--- config.mk ---
export PLATFORM = asap7
export DESIGN_NAME = array_prod_flat
export DESIGN_NICKNAME = d
export VERILOG_FILES = /design/src/rtl/array_prod_if.sv /design/src/rtl/array_prod.sv /design/src/flat_wrapper.sv
export SDC_FILE = /design/constraint.sdc
export NUM_CORES = 1
export LEC_CHECK = 0
export ABC_AREA = 0
export BUFFER_PORTS_ARGS = -buffer_cell BUFx3_ASAP7_75t_R
export CORE_MARGIN = 0.5
export CORE_UTILIZATION = 59
export CORNER = TC
export CTS_CLUSTER_DIAMETER = 25
export CTS_CLUSTER_SIZE = 28
export DETAILED_ROUTE_END_ITERATION = 8
export PLACE_DENSITY_LB_ADDON = 0.15
export SETUP_SLACK_MARGIN = 30.0
export SLEW_MARGIN = 20
export SYNTH_ARGS = -nofsm -noshare
export SYNTH_HDL_FRONTEND = slang
export SYNTH_SLANG_ARGS = --single-unit
--- constraint.sdc ---
# times in ps, capacitances in fF
create_clock -name clock -period 1756 [get_ports clock]
set_input_delay 175.6 -clock clock [delete_from_list [all_inputs] [get_ports clock]]
set_output_delay 175.6 -clock clock [all_outputs]
set_load 0.5 [all_outputs]
--- src/rtl/array_prod_if.sv ---
// Operand/result bundle for array_prod: two packed signed Q(QN.QM) vectors in, dot product out.
interface array_prod_if #(
  parameter int ELEMENTS = 8,
  parameter int QN       = 6,
  parameter int QM       = 11
);
  localparam int BITWIDTH = QN + QM + 1;

  logic [ELEMENTS*BITWIDTH-1:0] vec_a;
  logic [ELEMENTS*BITWIDTH-1:0] vec_b;
  logic                         data_ready;
  logic [BITWIDTH-1:0]          result;

  modport master (
    output vec_a,
    output vec_b,
    input  data_ready,
    input  result
  );

  modport slave (
    input  vec_a,
    input  vec_b,
    output data_ready,
    output result
  );
endinterface

--- src/rtl/array_prod.sv ---
// Sequential signed fixed-point dot product, one MAC per clock, restarted by each reset release.
// Build option: define ARRAY_PROD_SATURATE_EN to clamp the result instead of wrapping it.
module array_prod #(
  parameter int ELEMENTS = 8,
  parameter int QN       = 6,
  parameter int QM       = 11
) (
  input  logic         clock,
  input  logic         reset,
  array_prod_if.slave  bus
);
  localparam int BITWIDTH = QN + QM + 1;
  localparam int PRODW    = 2 * BITWIDTH;
  localparam int IDXW     = (ELEMENTS > 1) ? $clog2(ELEMENTS) : 1;
  localparam int ACCW     = PRODW + IDXW;

  localparam logic [IDXW-1:0]            LAST_IDX = IDXW'(ELEMENTS - 1);
  localparam logic signed [ACCW-1:0]     SAT_MAX  = {{(ACCW-BITWIDTH+1){1'b0}}, {(BITWIDTH-1){1'b1}}};
  localparam logic signed [ACCW-1:0]     SAT_MIN  = {{(ACCW-BITWIDTH+1){1'b1}}, {(BITWIDTH-1){1'b0}}};
  localparam logic [BITWIDTH-1:0]        RES_MAX  = {1'b0, {(BITWIDTH-1){1'b1}}};
  localparam logic [BITWIDTH-1:0]        RES_MIN  = {1'b1, {(BITWIDTH-1){1'b0}}};

  typedef enum logic [1:0] {
    S_RUN    = 2'd0,
    S_FINISH = 2'd1,
    S_HOLD   = 2'd2
  } state_t;

  state_t                     state_r;
  state_t                     stateNext_s;
  logic                       macEn_s;
  logic                       finishEn_s;

  logic [IDXW-1:0]            elemIdx_r;
  logic signed [ACCW-1:0]     accum_r;
  logic [BITWIDTH-1:0]        result_r;
  logic                       dataReady_r;

  logic signed [BITWIDTH-1:0] elemA_s [ELEMENTS];
  logic signed [BITWIDTH-1:0] elemB_s [ELEMENTS];
  logic signed [BITWIDTH-1:0] opA_s;
  logic signed [BITWIDTH-1:0] opB_s;
  logic signed [PRODW-1:0]    product_s;
  logic signed [ACCW-1:0]     productExt_s;

  // Scale by 2^-QM (floor) and bring the accumulator down to operand width.
  function automatic logic [BITWIDTH-1:0] reduceRange(input logic signed [ACCW-1:0] acc);
    logic signed [ACCW-1:0] shifted;
    shifted = acc >>> QM;
`ifdef ARRAY_PROD_SATURATE_EN
    if (shifted > SAT_MAX) begin
      return RES_MAX;
    end else if (shifted < SAT_MIN) begin
      return RES_MIN;
    end else begin
      return BITWIDTH'(shifted);
    end
`else
    return BITWIDTH'(shifted);
`endif
  endfunction

  for (genvar i = 0; i < ELEMENTS; i++) begin : gUnpack
    assign elemA_s[i] = bus.vec_a[i*BITWIDTH +: BITWIDTH];
    assign elemB_s[i] = bus.vec_b[i*BITWIDTH +: BITWIDTH];
  end

  assign opA_s        = elemA_s[elemIdx_r];
  assign opB_s        = elemB_s[elemIdx_r];
  assign product_s    = PRODW'(opA_s) * PRODW'(opB_s);
  assign productExt_s = {{(ACCW-PRODW){product_s[PRODW-1]}}, product_s};

  // State register; reset doubles as the start command, so it lands directly in S_RUN.
  always_ff @(posedge clock) begin
    if (reset) begin
      state_r <= S_RUN;
    end else begin
      state_r <= stateNext_s;
    end
  end

  // Next-state and datapath strobes.
  always_comb begin
    stateNext_s = state_r;
    macEn_s     = 1'b0;
    finishEn_s  = 1'b0;
    case (state_r)
      S_RUN: begin
        macEn_s = 1'b1;
        if (elemIdx_r == LAST_IDX) begin
          stateNext_s = S_FINISH;
        end else begin
          stateNext_s = S_RUN;
        end
      end
      S_FINISH: begin
        finishEn_s  = 1'b1;
        stateNext_s = S_HOLD;
      end
      S_HOLD: begin
        stateNext_s = S_HOLD;
      end
      default: begin
        stateNext_s = S_HOLD;
      end
    endcase
  end

  // MAC datapath and registered outputs; the hold state freezes everything until reset.
  always_ff @(posedge clock) begin
    if (reset) begin
      elemIdx_r   <= '0;
      accum_r     <= '0;
      result_r    <= '0;
      dataReady_r <= 1'b0;
    end else begin
      if (macEn_s) begin
        accum_r   <= accum_r + productExt_s;
        elemIdx_r <= (elemIdx_r == LAST_IDX) ? elemIdx_r : elemIdx_r + IDXW'(1);
      end
      if (finishEn_s) begin
        result_r    <= reduceRange(accum_r);
        dataReady_r <= 1'b1;
      end
    end
  end

  assign bus.result     = result_r;
  assign bus.data_ready = dataReady_r;
endmodule

--- src/flat_wrapper.sv ---
// flat-port wrapper written by rule: the top's interface ports become plain ports
module array_prod_flat 
#(
  parameter int ELEMENTS = 8,
  parameter int QN       = 6,
  parameter int QM       = 11
)
  (clock, reset, bus_vec_a, bus_vec_b, bus_data_ready, bus_result);
  array_prod_if #(.ELEMENTS(ELEMENTS), .QN(QN), .QM(QM)) bus_i ();
  input  logic clock;
  input  logic reset;
  input wire logic [$bits(bus_i.vec_a)-1:0] bus_vec_a;
  input wire logic [$bits(bus_i.vec_b)-1:0] bus_vec_b;
  output wire logic [$bits(bus_i.data_ready)-1:0] bus_data_ready;
  output wire logic [$bits(bus_i.result)-1:0] bus_result;
  assign bus_i.vec_a = bus_vec_a;
  assign bus_i.vec_b = bus_vec_b;
  assign bus_data_ready = bus_i.data_ready;
  assign bus_result = bus_i.result;
  array_prod #(.ELEMENTS(ELEMENTS), .QN(QN), .QM(QM)) u_core (.clock(clock), .reset(reset), .bus(bus_i));
endmodule
# Word-level counts from Yosys, hierarchy flattened
# Cells that the tools add are included.
[word_totals] in_bits=290 mem_bits_rw=0 latchBits=0 mem_bits_ro=0 register_bits=63 n_memories=0 elab_cells=28 out_inout_bits=19
[classes] n_mul=1 addsub=2 shift=0 n_bitwise=3 n_div=0 eq_ne=2 n_lt_le_gt_ge=1 n_reduce_logical=3 n_mux=10
[ops] op="binary-select mux 18 bit (select 3 bit)" n=2
[ops] op="two-way mux 18 bit" n=4
[ops] op="adder 39 x 36 -> 39 bit" n=1
[ops] op="multiplier 18 x 18 -> 36 bit" n=1
[ops] op=">= comparator 4 bit (second input constant)" n=1
[ops] op="inverter 3 -> 4 bit" n=1
[ops] op="adder 3 x 1 -> 3 bit (second input constant)" n=1
[ops] op="== test 3 bit (second input constant)" n=1
[ops] op="two-way mux 1 bit" n=3
[ops] op="== test 2 x 1 -> 1 bit (second input constant)" n=1
[ops] op="zero test 2 bit" n=1
[ops] op="two-way mux 2 bit" n=1
[ops] op="inverter 1 bit" n=2
[ops] op="AND reduction 2 bit" n=1
[ops] op="OR reduction 2 bit" n=1

# Depth between registers and ports, before layout
[logic_depth] ltp_word=6 depth_mapped=38 ltp_nobuf=29

# Worst setup path before layout
# OpenSTA, ideal clock, no wires.
[synth_path] kind="register -> register" startpoint="register u_core.elemIdx_r[1]" endpoint="register u_core.accum_r[27]" setup_slack_ps=454.0 path_stages_with_launch=35 t_required_ps=1737.5 period_less_slack_ps=1302.0 arrival_ps=1283.6 path_buffers=11 cell_sequence="DFFHQNx1 > BUFx6f > BUFx3 > BUFx2 > BUFx2 > BUFx3 > BUFx2 > BUFx2 > BUFx2 > BUFx2 > BUFx2 > OA211x2 > OR3x1 > NAND2x1 > BUFx2 > NAND2x1 > FAx1 > FAx1 > FAx1 > FAx1 > INVx1 > FAx1 > INVx1 > FAx1 > FAx1 > XNOR2x2 > INVx1 > AND2x2 > NAND2x1 > OR4x1 > OA33x2 > AO21x1 > OA22x2 > XOR2x2 > AO22x2"
[synth_via] elab_chain_cells=6 word_cells_on_any_way=9
[synth_lines] item="start: declaration" line_no="array_prod.sv:34" source="logic [IDXW-1:0] elemIdx_r;"
[synth_lines] item="start signal: assignment" line_no="array_prod.sv:119" source="elemIdx_r <= (elemIdx_r == LAST_IDX) ? elemIdx_r : elemIdx_r + IDXW'(1);"
[synth_lines] item="inverter 3 -> 4 bit (implied by the code) (*)" line_no="array_prod.sv:68, array_prod.sv:69"
[synth_lines] item="binary-select mux 18 bit (select 3 bit) (on tied branches)" line_no="array_prod.sv:68, array_prod.sv:69"
[synth_lines] item="two-way mux 18 bit (on tied branches) (2 in series)" line_no="array_prod.sv:68, array_prod.sv:69"
[synth_lines] item="multiplier 18 x 18 -> 36 bit (*)" line_no="array_prod.sv:70" source="assign product_s = PRODW'(opA_s) * PRODW'(opB_s);"
[synth_lines] item="adder 39 x 36 -> 39 bit (*)" line_no="array_prod.sv:118" source="accum_r <= accum_r + productExt_s;"
[synth_lines] item="end signal: assignment" line_no="array_prod.sv:118"
[synth_lines] item="end: declaration" line_no="array_prod.sv:35" source="logic signed [ACCW-1:0] accum_r;"
# Every way passes the cells marked *; elsewhere a longest branch is shown, timed or not. The select of a mux whose other input is x is not followed.
# A chain may end at the register's enable or synchronous reset.

# Worst setup path after layout
[layout_path] startpoint="register u_core.elemIdx_r[0]" endpoint="register u_core.accum_r[27]"
# Same word-level chain as after synthesis.

==> flow_metrics.tcl <==
set metrics [dict create \
    drc 0 \
    critPathKind "flop to flop" \
    synth.avg_cell_area_um2 0.109 \
    cts_resized 0 \
    dr_total_vias 17528 \
    die_y_um 20.8 \
    cp-startpoint "u_core.elemIdx_r[0]" \
    final_common_cell "INVx1" \
    nets 2904 \
    yosys_warnings 1 \
    synth_nets 2695 \
    dpl-instance-area_um2 255 \
    cts_tree "built" \
    setup_viol 0 \
    holdCritPathClass "flop to flop" \
    cp-end-kind "flop" \
    num_rows 73 \
    rr_endpoint "u_core.accum_r[27]" \
    status "complete, no violations" \
    clock_sinks 53 \
    ys_ff_latch 53 \
    yosys-top-cells-area "FAx1 (24%), AND2x2 (11%), NAND2x1 (9.8%), INVx1 (8.0%), XNOR2x2 (7.8%)" \
    track_usage 0.145 \
    cp-start-kind "flop" \
    stdcell_area_um2 257 \
    synth_top_area_frac 0.237 \
    wirelength_mm 5.10 \
    die_area_um2 434 \
    root_buffer "BUFx4" \
    syn_to_final_growth_pct 10.8 \
    synth_top_cell_by_area "FAx1" \
    cts_hold_buf 0 \
    final_hold_viol_count 0 \
    ctsHtreeMaxLevel 2 \
    m2_length_mm 1.75 \
    clk_latency_ps 66 \
    chipWidth_um 20.8 \
    rsz0062_at_grt "false" \
    hpwl_mm 4.35 \
    layout-drive-gt1-share 0.438 \
    crit_path_end "u_core.accum_r[27]" \
    grt_pass1_vias 17064 \
    wl_m3_mm 2.48 \
    grt_pass1_wl_mm 8.24 \
    post-cts-setup-buffers 0 \
    io_buffers 308 \
    rrSetupSlack_ps 373 \
    layout_common_cells "INVx1 (423), BUFx3 (316), AND2x2 (290)" \
    maxCapViolations 0 \
    syn-cell-area_um2 232 \
    layout_min_cycle_time_ps 1383 \
    worst_slew_pin_slew_ps 238 \
    coreArea_um2 390 \
    critPathMaxFanout 51 \
    fin_crit_sh 0.787 \
    yosysUniqueCellTypes 48 \
    relSlewSlack 0.256 \
    routedWlPerCell_um 2.05 \
    cts_buffers 5 \
    maxSlewViolCount 0 \
    r2r-start "u_core.elemIdx_r[0]" \
    fin_skew_ps 7.09 \
    start_util 0.596 \
    ff2ff_path_depth 25 \
    fmax_mhz 723 \
    antenna_cells 0 \
    place.gp.congestion 0.614 \
    drtIter0Drc 503 \
    hold_depth 1 \
    ant_nets 0 \
    worst_ep_arrival_time_ps 1435 \
    dr_wl_m4_um 754 \
    dr.pass1.iters 4 \
    pin_count 309 \
    clk_pin_slew_ps 38 \
    grt_max_degree 149 \
    via_per_inst 7.03 \
    setup_ws_ps 373 \
    seq_area_frac_synth 0.0666 \
    fin_setup_tns_ps 0 \
    grt_overflow_total 0 \
    syn_inst 2136 \
    clockBufferDepth 2 \
    cp.required_ps 1808 \
    pre_cts_slack_ps 399 \
]
-- worst min path at each step --
stage                       startpoint            endpoint  slack (ps)
finish               u_core.accum_r[7]   u_core.accum_r[7]          61
global placement     u_core.accum_r[5]   u_core.accum_r[5]          62
CTS                  u_core.accum_r[7]   u_core.accum_r[7]          61
detailed placement   u_core.accum_r[7]   u_core.accum_r[7]          62
global route         u_core.accum_r[7]   u_core.accum_r[7]          63
floorplan           u_core.accum_r[28]  u_core.accum_r[28]          58
-- cell usage after synthesis, drive strengths merged --
| cell type | n |
|---|---|
| OR3 | 56 |
| AOI221 | 1 |
| NOR2 | 35 |
| AOI21 | 17 |
| OA211 | 133 |
| AO33 | 4 |
| AO22 | 12 |
| MAJ | 25 |
| AND4 | 2 |
| NAND3 | 3 |
| OAI22 | 8 |
| AND3 | 23 |
| FA | 269 |
| NAND2 | 262 |
| DFFHQN | 53 |
| OA31 | 6 |
| XNOR2 | 121 |
| AOI211 | 4 |
| AND5 | 2 |
| AO31 | 1 |
| AO211 | 4 |
| OA22 | 2 |
| OR4 | 7 |
| XOR2 | 41 |
| INV | 426 |
| AND2 | 291 |
| OA33 | 1 |
| OA21 | 20 |
| BUF | 120 |
| AO221 | 6 |
| AO32 | 6 |
| OR5 | 1 |
| OR2 | 44 |
| AO21 | 119 |
| OAI21 | 11 |
-- cell families after synthesis --
logic type,after synthesis,synth area share
XOR/XNOR,162,0.112
flip-flops,53,0.0666
AO/OA/AOI/OAI,355,0.172
AND/OR/NAND/NOR,726,0.277
adder cells (fa/ha/maj),294,0.251
buffers and inverters,546,0.121
-- cell type report --
type	instances	area (um2)
Tap cell	146	4.26
Clock buffer	5	0.510
Clock inverter	3	0.583
Inverter	426	18.7
Multi-Input combinational cell	1537	189
Sequential cell	53	15.5
Timing Repair Buffer	322	29.1
Fill cell	2204	132
-- critical path, cell delays in order, from the launching register on --
cell	delay, ps
DFFHQNx3	128
INVx2	111
BUFx3	68
OA211x2	56
OR3x1	31
NAND2x1	79
NAND2x1	30
FAx1	77
FAx1	85
FAx1	78
FAx1	51
INVx1	21
FAx1	42
INVx1	19
FAx1	98
XNOR2x2	48
XNOR2x2	35
AND2x2	25
AND3x1	30
NAND2x1	13
OR4x1	39
OA33x2	39
AO21x1	31
OA22x2	30
XOR2x2	33
AO22x2	20
-- registers in the layout, indices dropped and copies added (netlist names) --
name / flops
u_core.state_r: 2
u_core.bus.data_ready: 1
u_core.bus.result: 18
u_core.accum_r: 29
u_core.elemIdx_r: 3
-- per-layer routing --
layer / GRT usage / share of wire
M2: 0.340 / 0.34
M5: 0.0172 / 0.021
M4: 0.0584 / 0.15
M7: 0 / 0
M3: 0.294 / 0.49
M6: 0 / 0.00020
-- per-stage QoR --
step / utilization / cells / hold WS, ps
2_1_floorplan: - / 2136 / 58.5
4_1_cts: 0.657 / 2487 / 61.2
6_report: 0.660 / 2492 / 60.5
5_1_grt: 0.660 / 2492 / 62.7
3_3_place_gp: 0.654 / 2479 / 61.8
3_5_place_dp: 0.654 / 2479 / 62.2
Power is left out: the tool's default activity adds up to more than one toggle a clock period on the data nets, which glitch-free logic cannot reach.
